<file path="config.mk">
export PLATFORM = asap7
export DESIGN_NAME = axis_sample_serializer
export DESIGN_NICKNAME = d
export VERILOG_FILES = /design/src/rtl/axis_sample_serializer.sv
export SDC_FILE = /design/constraint.sdc
export NUM_CORES = 1
export LEC_CHECK = 0
export ABC_AREA = 1
export BUFFER_PORTS_ARGS = -buffer_cell BUFx3_ASAP7_75t_R
export CORE_UTILIZATION = 33
export CORNER = WC
export CTS_BUF_LIST = BUFx8_ASAP7_75t_R
export CTS_CLUSTER_DIAMETER = 40
export DETAILED_ROUTE_END_ITERATION = 7
export PLACE_DENSITY_LB_ADDON = 0.1
export REMOVE_ABC_BUFFERS = 1
export SKIP_LAST_GASP = 1
export SLEW_MARGIN = 10
export SYNTH_ARGS = -nofsm -noshare
export SYNTH_HDL_FRONTEND = slang
export SYNTH_SLANG_ARGS = --single-unit
</file>
<file path="constraint.sdc">
# times in ps, capacitances in fF
create_clock -name clk -period 460 [get_ports clk]
set_clock_uncertainty 10 [all_clocks]
set_input_delay 92 -clock clk [delete_from_list [all_inputs] [get_ports clk]]
set_output_delay 92 -clock clk [all_outputs]
set_load 2 [all_outputs]
</file>
<file path="src/rtl/axis_sample_serializer.sv">
// Serializes SAMP_PER_CLK complex samples per input beat into one sample per clock,
// and checks input tlast placement against the FFT_LEN frame length.
module axis_sample_serializer #(
    parameter int WIDTH        = 16,
    parameter int SAMP_PER_CLK = 4,
    parameter int FFT_LEN      = 16,
    parameter int ERR_W        = 16
) (
    input  logic                            clk,
    input  logic                            rst,
    input  logic [SAMP_PER_CLK*2*WIDTH-1:0] s_axis_tdata,
    input  logic                            s_axis_tvalid,
    input  logic                            s_axis_tlast,
    output logic                            s_axis_tready,
    output logic [2*WIDTH-1:0]              m_axis_tdata,
    output logic                            m_axis_tvalid,
    output logic                            m_axis_tlast,
    input  logic                            m_axis_tready,
    output logic                            frame_err,
    output logic [ERR_W-1:0]                err_count
);

    localparam int BEATS  = FFT_LEN / SAMP_PER_CLK;
    localparam int IDX_W  = (SAMP_PER_CLK > 1) ? $clog2(SAMP_PER_CLK) : 1;
    localparam int BCNT_W = (BEATS > 1) ? $clog2(BEATS) : 1;
    localparam logic [IDX_W-1:0]  LAST_IDX  = IDX_W'(SAMP_PER_CLK - 1);
    localparam logic [BCNT_W-1:0] LAST_BEAT = BCNT_W'(BEATS - 1);

    typedef logic [2*WIDTH-1:0] cx_t;

    cx_t [SAMP_PER_CLK-1:0] samp_buf_q, samp_buf_d;
    logic [IDX_W-1:0]       idx_q, idx_d;
    logic                   full_q, full_d;
    logic                   last_q, last_d;
    logic [BCNT_W-1:0]      beat_cnt_q, beat_cnt_d;
    logic                   frame_err_q, frame_err_d;
    logic [ERR_W-1:0]       err_count_q, err_count_d;

    logic in_accept;
    logic out_xfer;
    logic exp_last;

    function automatic logic [ERR_W-1:0] sat_inc(input logic [ERR_W-1:0] v);
        return (&v) ? v : v + 1'b1;
    endfunction

    // tready depends only on registered state, m_axis_tready and rst, never on s_axis_tvalid
    assign s_axis_tready = ~rst & (~full_q | ((idx_q == LAST_IDX) & m_axis_tready));
    assign in_accept     = s_axis_tvalid & s_axis_tready;
    assign out_xfer      = full_q & m_axis_tready;
    assign exp_last      = (beat_cnt_q == LAST_BEAT);

    always_comb begin
        samp_buf_d  = samp_buf_q;
        idx_d       = idx_q;
        full_d      = full_q;
        last_d      = last_q;
        beat_cnt_d  = beat_cnt_q;
        frame_err_d = 1'b0;
        err_count_d = err_count_q;

        if (out_xfer) begin
            if (idx_q != LAST_IDX) begin
                idx_d = IDX_W'(idx_q + 1'b1);
            end else begin
                full_d = 1'b0;
            end
        end

        // A new beat overrides the drain of the previous one in the same cycle
        if (in_accept) begin
            samp_buf_d  = s_axis_tdata;
            last_d      = s_axis_tlast;
            full_d      = 1'b1;
            idx_d       = '0;
            frame_err_d = (s_axis_tlast != exp_last);
            if (frame_err_d) begin
                err_count_d = sat_inc(err_count_q);
            end
            if (s_axis_tlast || exp_last) begin
                beat_cnt_d = '0;
            end else begin
                beat_cnt_d = BCNT_W'(beat_cnt_q + 1'b1);
            end
        end
    end

    always_ff @(posedge clk) begin
        if (rst) begin
            samp_buf_q  <= '0;
            idx_q       <= '0;
            full_q      <= 1'b0;
            last_q      <= 1'b0;
            beat_cnt_q  <= '0;
            frame_err_q <= 1'b0;
            err_count_q <= '0;
        end else begin
            samp_buf_q  <= samp_buf_d;
            idx_q       <= idx_d;
            full_q      <= full_d;
            last_q      <= last_d;
            beat_cnt_q  <= beat_cnt_d;
            frame_err_q <= frame_err_d;
            err_count_q <= err_count_d;
        end
    end

    assign m_axis_tdata  = samp_buf_q[idx_q];
    assign m_axis_tvalid = full_q;
    assign m_axis_tlast  = full_q & last_q & (idx_q == LAST_IDX);
    assign frame_err     = frame_err_q;
    assign err_count     = err_count_q;

endmodule

</file>
==> impl_metrics.yaml, run 1 <==
sta:
  min_period_over_period_pct: 112
  setup_viol: 33
  min_period_ps: 515
  tightest_slew_ps: 131
  slew_viol_final: 0
  finalHoldViolations: 0
  relSlewSlack_pct: 59.2
  rsz0062_at_grt: "true"
  fmax_mhz: 1940
  setup_ws_ps: -54.9
placement:
  io_buffer_count: 184
  dpl-instance-area_sq_um: 117
  gp_congestion: 0.555
  dpl.hpwl_mm: 1.74
  dp_slack_ps: -5.86
status:
  violations: "setup timing"
  outcome: "finished, violations left"
grt:
  grt_pass1_wl_mm: 3.65
  grt_overflow: 0
  grt.busiest_layer: "M2"
  grtUsagem2_pct: 17.9
  grtUsagem4_pct: 3.14
  gr-usage-m3_pct: 15.2
  grt_max_degree: 34
  grt_pass1_vias: 6821
  gr-usage-all-layers_pct: 8.02
floorplan:
  io_pins: 185
  initial_core_util_pct: 33.5
  fp.dieW_um: 19.2
  die_area_sq_um: 368
  coreArea_sq_um: 291
  rows: 63
  die_y_um: 19.2
power:
  total_power_w: 0.000694
  peakVddDrop_mv: 1.63
  p_per_area_nw_per_um2: 5590
  p_leak_nw: 1640
cts:
  clk_latency_ps: 91
  cts-hold-fix-buffers: 0
  clk_pin_slew_worst_paths_ps: 28
  cts_tree: "built"
  cts_buffers: 17
  cts.sinks: 151
  root_buffer: "BUFx8"
  clockBufferDepth: 2
  cts-htree-levels: 4
routing:
  drt_iter0_drc: 161
  dr_total_vias: 6991
  vias_per_cell: 6.69
  avgRoutedWirePerCell_um: 2.31
  drc: 0
  final_antenna_net_count: 0
  dr.pass1.iters: 4
  wirelength_mm: 2.41
layout:
  fillers: 1417
  finalNetCount: 1039
  fin_util_pct: 42.7
  syn_to_final_growth_pct: 27.5
  antennaDiodeCount: 0
  final_common_cell: "BUFx3"
  drive_gt1_share_pct: 49.9
  final_area_sq_um: 124
  layout_common_cells: "BUFx3, INVx1, DFFHQNx1"
yosys:
  seq_area_frac_synth_pct: 45.2
  syn_area_per_cell_sq_um: 0.138
  ys_types: 25
  syn-instance-count: 705
  ys_warn_count: 1
  syn_area_sq_um: 97.5
  synth_seq_cells: 151
setup_path:
  start_kind: "register"
  worst-path-max-fanout: 11
  startpoint: "idx_q[0]"
  path_class: "register to primary output"
  crit_path_end_kind: "primary output"
  cp.arrival_ps: 413
  required_ps: 358
  crit-reg2reg-launch: "idx_q[0]"
  r2r_setup_slack_ps: 19
worst_hold_path:
  worstHoldStart: "s_axis_tdata[98]"
  hp-class: "input pin to register"
flow_run:
  drv_cap: 0
==> routing by layer <==
layer	routed length, um	vias to the layer above	share of wire (%)
M7	0	-	0
M6	0	0	0
M5	140	0	5.8
M4	202	120	8.4
M3	1080	358	45
M2	988	3725	41
M1	-	2788	-
==> flip-flops by register name, summed over array words and instances (netlist names) <==
register	cells
samp_buf_q	128
err_count	16
beat_cnt_q	2
idx_q	2
frame_err	1
last_q	1
m_axis_tvalid	1
==> through the flow <==
| stage | setup TNS (ps) | hold slack, ps | std cells |
|---|---|---|---|
| after detailed placement | -17.1 | 82.0 | 1002 |
| after floorplan | -64222 | 73.3 | 655 |
| final | -1654 | 18.7 | 1045 |
| after global placement | -7.78 | 80.1 | 1002 |
| after CTS | -1658 | 16.3 | 1040 |
| after global routing | -2059 | 12.5 | 1045 |
==> power breakdown <==
group / internal (W) / switching [W] / total (W) / leakage, nW
logic: 0.0000690 / 0.0000494 / 0.000119 / 1160
registers: 0.000331 / 0.00000507 / 0.000336 / 409
clock network: 0.000116 / 0.000123 / 0.000239 / 78.7
total: 0.000515 / 0.000177 / 0.000694 / 1640
==> final timing paths <==
path / endpoint / cells after the start
worst max-delay path: m_axis_tdata[23] / 6
worst min-delay path: samp_buf_q[98] / 2
worst max register to register: samp_buf_q[38] / 9
worst min register to register: beat_cnt_q[1] / 1
==> timing repair <==
action,in CTS,in global routing
pin swaps,3,5
cloned,2,0
resized for setup,28,5
hold endpoints to repair,0,0
setup buffers,4,5
setup endpoints to repair,34,158
==> worst max-delay path, stage by stage, from the launching register on <==
cell and delay (ps):
DFFHQNx2 98, BUFx3 42, BUFx6f 34, OA21x2 39, OA21x2 25, AO221x1 48, BUFx3 33
==> cells in the mapped netlist <==
cell type / instances / area, sq um
INVx1: 158 / 6.91
DFFHQNx1: 151 / 44.0
AO22x2: 100 / 14.6
OA21x2: 68 / 6.94
BUFx2: 35 / 2.55
AO221x1: 32 / 4.67
AO22x1: 28 / 3.67
NAND2x1: 27 / 2.36
NOR2x1: 20 / 1.75
AOI21x1: 17 / 1.98
OAI21x1: 17 / 1.98
BUFx3: 12 / 1.05
XOR2x2: 10 / 1.60
AND2x2: 7 / 0.612
AND3x1: 6 / 0.525
AO21x1: 3 / 0.262
BUFx4f: 3 / 0.350
NAND3x1: 3 / 0.481
INVx2: 2 / 0.117
AOI221x1: 1 / 0.204
NAND2x2: 1 / 0.146
NAND3x2: 1 / 0.292
NOR2x2: 1 / 0.146
NOR3x1: 1 / 0.160
OR2x2: 1 / 0.0875
==> kinds of logic after synthesis <==
logic type	after synthesis	synth area share, %
compound gates	266	35.2
simple gates	68	6.73
buf+inv	210	11.3
flops	151	45.2
xor+xnor	10	1.65
==> final cells by class <==
class	instances	area, sq um	area share, %
multi-input combinational	344	42.6	34.3
clock inverter	14	1.63	1.31
inverter	160	7.10	5.71
tap	126	3.67	2.96
timing repair buffer	232	22.0	17.7
clock buffer	18	3.15	2.53
sequential	151	44.1	35.5
(Power assumes the default switching activity.)
==> inputs of run 2 (changes only) <==
Clock period 460 ps to 412 ps, I/O delays scaled along.
==> run 2 against run 1 <==
The flow still finishes with violations (setup timing). Die area unchanged. Clock power increased by 15%. Critical path depth unchanged. Largest cell class unchanged. Non-clock buffer count increased by 55. Routed wire length increased by 12%.
==> impl_metrics.yaml, run 2 (synthesis gave the netlist of run 1 again) <==
power:
  p_seq_share_pct: 45.8
  power.internal_w: 0.000599
  power.share.clock_pct: 33.5
  p_per_area_nw_per_um2: 5880
  pwr-share-comb_pct: 20.7
  p_leak_nw: 2090
  swShare_pct: 26.5
  switchingPower_w: 0.000217
  peakVddDrop_mv: 2.23
  total_power_w: 0.000818
cts:
  root_buffer: "BUFx8"
  clockBufferDepth: 2
  clk_pin_slew_worst_paths_ps: 29
  cts_tree: "built"
  cts_buffers: 17
  clk_latency_ps: 92
  cts.sinks: 151
  cts-htree-levels: 4
layout:
  antennaDiodeCount: 0
  fillers: 1432
  fin_util_pct: 47.8
  largest_reg_flops: 128
  regMostFlops: "samp_buf_q"
  finalNetCount: 1095
  final_area_sq_um: 139
  final_common_cell: "BUFx3"
  syn_to_final_growth_pct: 42.9
  stdcell_count: 1101
  drive_gt1_share_pct: 56.3
  layout_common_cells: "BUFx3, INVx1, DFFHQNx1"
setup_path:
  worst-path-max-fanout: 8
  path_class: "register to primary output"
  cp.arrival_ps: 410
  crit_top_cell: "OA21x2"
  crit_chain: "BUFx6f > BUFx12f > OA21x2 > OA21x2 > AO221x1 > BUFx3"
  start_kind: "register"
  crit_path_end_kind: "primary output"
  cp_slowest_cell: "DFFHQNx2"
  required_ps: 320
  slowest_delay_ps: 101
sta:
  hold_slack_ps: 9.76
  setup_ws_ps: -90.1
  fmax_mhz: 1990
  rsz0062_at_grt: "true"
  finalHoldViolations: 0
  slew_viol_final: 0
  min_period_over_period_pct: 122
  relSlewSlack_pct: 60.7
  tightest_slew_ps: 126
  min_period_ps: 502
  setup_viol: 184
status:
  violations: "setup timing"
  outcome: "finished, violations left"
routing:
  wirelength_mm: 2.71
  final_antenna_net_count: 0
  avgRoutedWirePerCell_um: 2.46
  dr.pass1.iters: 3
  vias_per_cell: 6.81
  dr_total_vias: 7502
  drc: 0
  drt_iter0_drc: 98
flow_run:
  drv_cap: 0
grt:
  grt_max_degree: 40
  grt_overflow: 0
  grt_pass1_vias: 6925
  gr-usage-all-layers_pct: 8.08
  grt_pass1_wl_mm: 3.70
placement:
  io_buffer_count: 184
  gp_congestion: 0.569
  dpl-instance-area_sq_um: 118
  dpl.hpwl_mm: 1.75
  dpl.cell_count: 1008
worst_hold_path:
  hp-class: "input pin to register"
floorplan:
  initial_core_util_pct: 33.5
  die_y_um: 19.2
  die_area_sq_um: 368
  coreArea_sq_um: 291
  fp.dieW_um: 19.2
  io_pins: 185
  rows: 63
[run 2: what timing repair did]
action,CTS,global route
cloned,5,32
gates resized for setup,39,193
setup buffers,3,21
pin swaps,6,96
hold buffers,0,0
endpoints found under the setup margin,38,179
[run 2: area by class of cell]
type                            count  area [sq um]  area share [%]
Clock inverter                     15          2.13            1.53
Sequential cell                   151          44.1            31.6
Inverter                          160          7.30            5.25
Timing Repair inverter              1         0.190           0.136
Timing Repair Buffer              287          35.1            25.2
Clock buffer                       17          2.97            2.14
Tap cell                          126          3.67            2.64
Multi-Input combinational cell    344          43.8            31.5
[run 2: critical path: cells and delay by family (launching register included)]
family	cells	cell delay (ps)
DFF	1	101
AOI/OAI and AO/OA	3	113
buffers and inverters	3	103
[run 2: through the flow]
| step | setup WS, ps | TNS (ps) |
|---|---|---|
| floorplan | -442 | -72775 |
| global placement | -10.0 | -176 |
| global route | -103 | -13676 |
| CTS | -93.7 | -7105 |
| detailed placement | -14.8 | -246 |
| finish | -90.1 | -11197 |
[run 2: worst paths after layout]
check	depth (start not counted)	from	slack, ps	endpoint
worst max-delay path	6	idx_q[0]	-90	m_axis_tdata[14]
worst min-delay path	2	s_axis_tdata[66]	10	samp_buf_q[66]
worst max register to register	12	idx_q[1]	-71	samp_buf_q[88]
worst min register to register	1	beat_cnt_q[1]	84	beat_cnt_q[1]
[run 2: metal layers]
metal  share of wire, %  routed length [um]  track usage [%]  vias up
M7                    0                   0                0        -
M3                   46                1250             15.5      416
M1                    -                   -                -     2900
M2                   41                1100             18.5     4073
M5                  4.2                 114             2.75        2
M6                    0                   0                0        0
M4                  8.8                 237             2.83      111
[run 2: power groups by stage]
stage	Sequential [W]	Clock [W]	Combinational, W
floorplan	0.000387	0	0.0000766
global placement	0.000387	0	0.000129
detailed placement	0.000387	0	0.000130
CTS	0.000375	0.000278	0.000133
global route	0.000376	0.000289	0.000177
finish	0.000375	0.000274	0.000169
==> inputs of run 3 (changes only) <==
Clock period 412 ps to 585 ps, I/O delays scaled along.
==> run 3 against run 2 <==
The run now ends clean. Critical path depth decreased by 1. Via count decreased by 8.4%. First-iteration DRC count increased by 12%. Worst hold slack improved by 32 ps. Clock power decreased by 30%. Sequential cell count unchanged. Non-clock buffer count decreased by 81. Register-to-register slack improved by 150 ps. Final cell count decreased by 7.5%. Critical endpoint unchanged.
==> impl_metrics.yaml, run 3 (synthesis gave the netlist of run 1 again) <==
sta:
  tightest_slew_ps: 211
  finalHoldViolations: 0
  min_period_over_period_pct: 96.1
  hold_slack_ps: 41.8
  min_period_ps: 562
  rsz0062_at_grt: "false"
  relSlewSlack_pct: 34.0
  setup_viol: 0
  slew_viol_final: 0
  final.setup.tns_ps: 0
  fmax_mhz: 1780
cts:
  root_buffer: "BUFx8"
  cts_tree: "built"
  cts-hold-fix-buffers: 0
  cts_buffers: 17
  cts-htree-levels: 4
  clk_pin_slew_worst_paths_ps: 31
  cts.sinks: 151
  clk_latency_ps: 91
  clockBufferDepth: 2
setup_path:
  path_class: "register to primary output"
  slowest_delay_ps: 109
  critPathBufInv: 3
  cp_slowest_cell: "DFFHQNx2"
  cp_top_family: "buffers and inverters"
  worst-path-max-fanout: 33
  crit_top_cell: "BUFx3"
  cp.arrival_ps: 435
  required_ps: 458
  r2r-end: "beat_cnt_q[1]"
  r2r_setup_slack_ps: 82
  rr_worst_depth: 9
  start_kind: "register"
  startpoint: "idx_q[0]"
  crit_path_end_kind: "primary output"
  crit-reg2reg-launch: "idx_q[0]"
  crit_chain: "BUFx3 > NOR2x2 > BUFx4 > AO221x1 > BUFx3"
flow_run:
  drv_cap: 0
layout:
  final_area_sq_um: 121
  layout_common_cells: "BUFx3, INVx1, DFFHQNx1"
  syn_to_final_growth_pct: 23.8
  antennaDiodeCount: 0
  drive_gt1_share_pct: 48.3
  largest_reg_flops: 128
  regMostFlops: "samp_buf_q"
  final_common_cell: "BUFx3"
  stdcell_count: 1018
  fin_util_pct: 41.4
  finalNetCount: 1013
placement:
  dpl.hpwl_mm: 1.64
  gp_congestion: 0.547
  io_buffer_count: 184
  dpl-instance-area_sq_um: 115
  dpl.cell_count: 984
floorplan:
  fp.dieW_um: 19.2
  die_area_sq_um: 368
  coreArea_sq_um: 291
  die_y_um: 19.2
  rows: 63
  io_pins: 185
  initial_core_util_pct: 33.5
routing:
  avgRoutedWirePerCell_um: 2.28
  drc: 0
  dr_total_vias: 6871
  drt_iter0_drc: 110
  final_antenna_net_count: 0
  vias_per_cell: 6.75
  dr.pass1.iters: 4
  wirelength_mm: 2.32
power:
  peakVddDrop_mv: 1.75
  p_per_area_nw_per_um2: 4520
  p_leak_nw: 1530
worst_hold_path:
  worstHoldStart: "s_axis_tdata[105]"
  hold_end: "samp_buf_q[105]"
  holdPathStages: 2
  hp-class: "input pin to register"
grt:
  grt_max_degree: 54
  grt_pass1_vias: 6704
  grt_overflow: 0
  grt_pass1_wl_mm: 3.51
  gr-usage-all-layers_pct: 7.70
status:
  outcome: "complete, no violations"
## run 3: worst max-delay path by stage
stage                       end  cells past startpoint
6_report       m_axis_tdata[14]                      5
5_1_grt        m_axis_tdata[30]                      5
4_1_cts         m_axis_tdata[5]                      5
3_5_place_dp       err_count[7]                      9
3_3_place_gp       err_count[8]                      9
2_1_floorplan          idx_q[0]                      6
## run 3: timing repair
| item | in CTS | in global routing |
|---|---|---|
| cloned | 0 | 0 |
| setup buffers | 3 | 0 |
| endpoints found under the setup margin | 33 | 12 |
| gates resized for setup | 4 | 2 |
| pin swaps | 0 | 0 |
## run 3: cell type report
class / count / area, sq um
inverters: 160 / 7.07
flip-flops and latches: 151 / 44.1
clock inverters: 14 / 2.10
repair buffers: 206 / 18.3
clock buffers: 17 / 2.97
multi-input cells: 344 / 42.5
well taps: 126 / 3.67
fillers: 1437 / 171
## run 3: per-layer routing
| metal | track usage, % | up-vias | routed length, um |
|---|---|---|---|
| M4 | 2.89 | 120 | 211 |
| M1 | - | 2735 | - |
| M6 | 0 | 0 | 0 |
| M5 | 3.04 | 0 | 128 |
| M2 | 16.9 | 3662 | 916 |
| M3 | 14.9 | 354 | 1070 |
| M7 | 0 | - | 0 |
## run 3: per-stage QoR
stage,total power (W),setup WS (ps)
after floorplan,0.000327,-269
after global placement,0.000361,83.8
after detailed placement,0.000361,78.7
after CTS,0.000550,12.3
after global routing,0.000561,3.82
final,0.000545,22.7
## run 3: worst register-to-register path: cells and delay by family, from the launching register on
family / cells / stage delay, ps
buffers and inverters: 3 / 174
flip-flops: 1 / 109
AO/OA/AOI/OAI: 2 / 77
AND/OR/NAND/NOR: 4 / 107
## run 3: where the power goes
part,internal (W),switching (W),leakage [nW]
logic,0.0000502,0.0000373,1040
clock network,0.0000894,0.000103,81.1
registers,0.000260,0.00000412,409
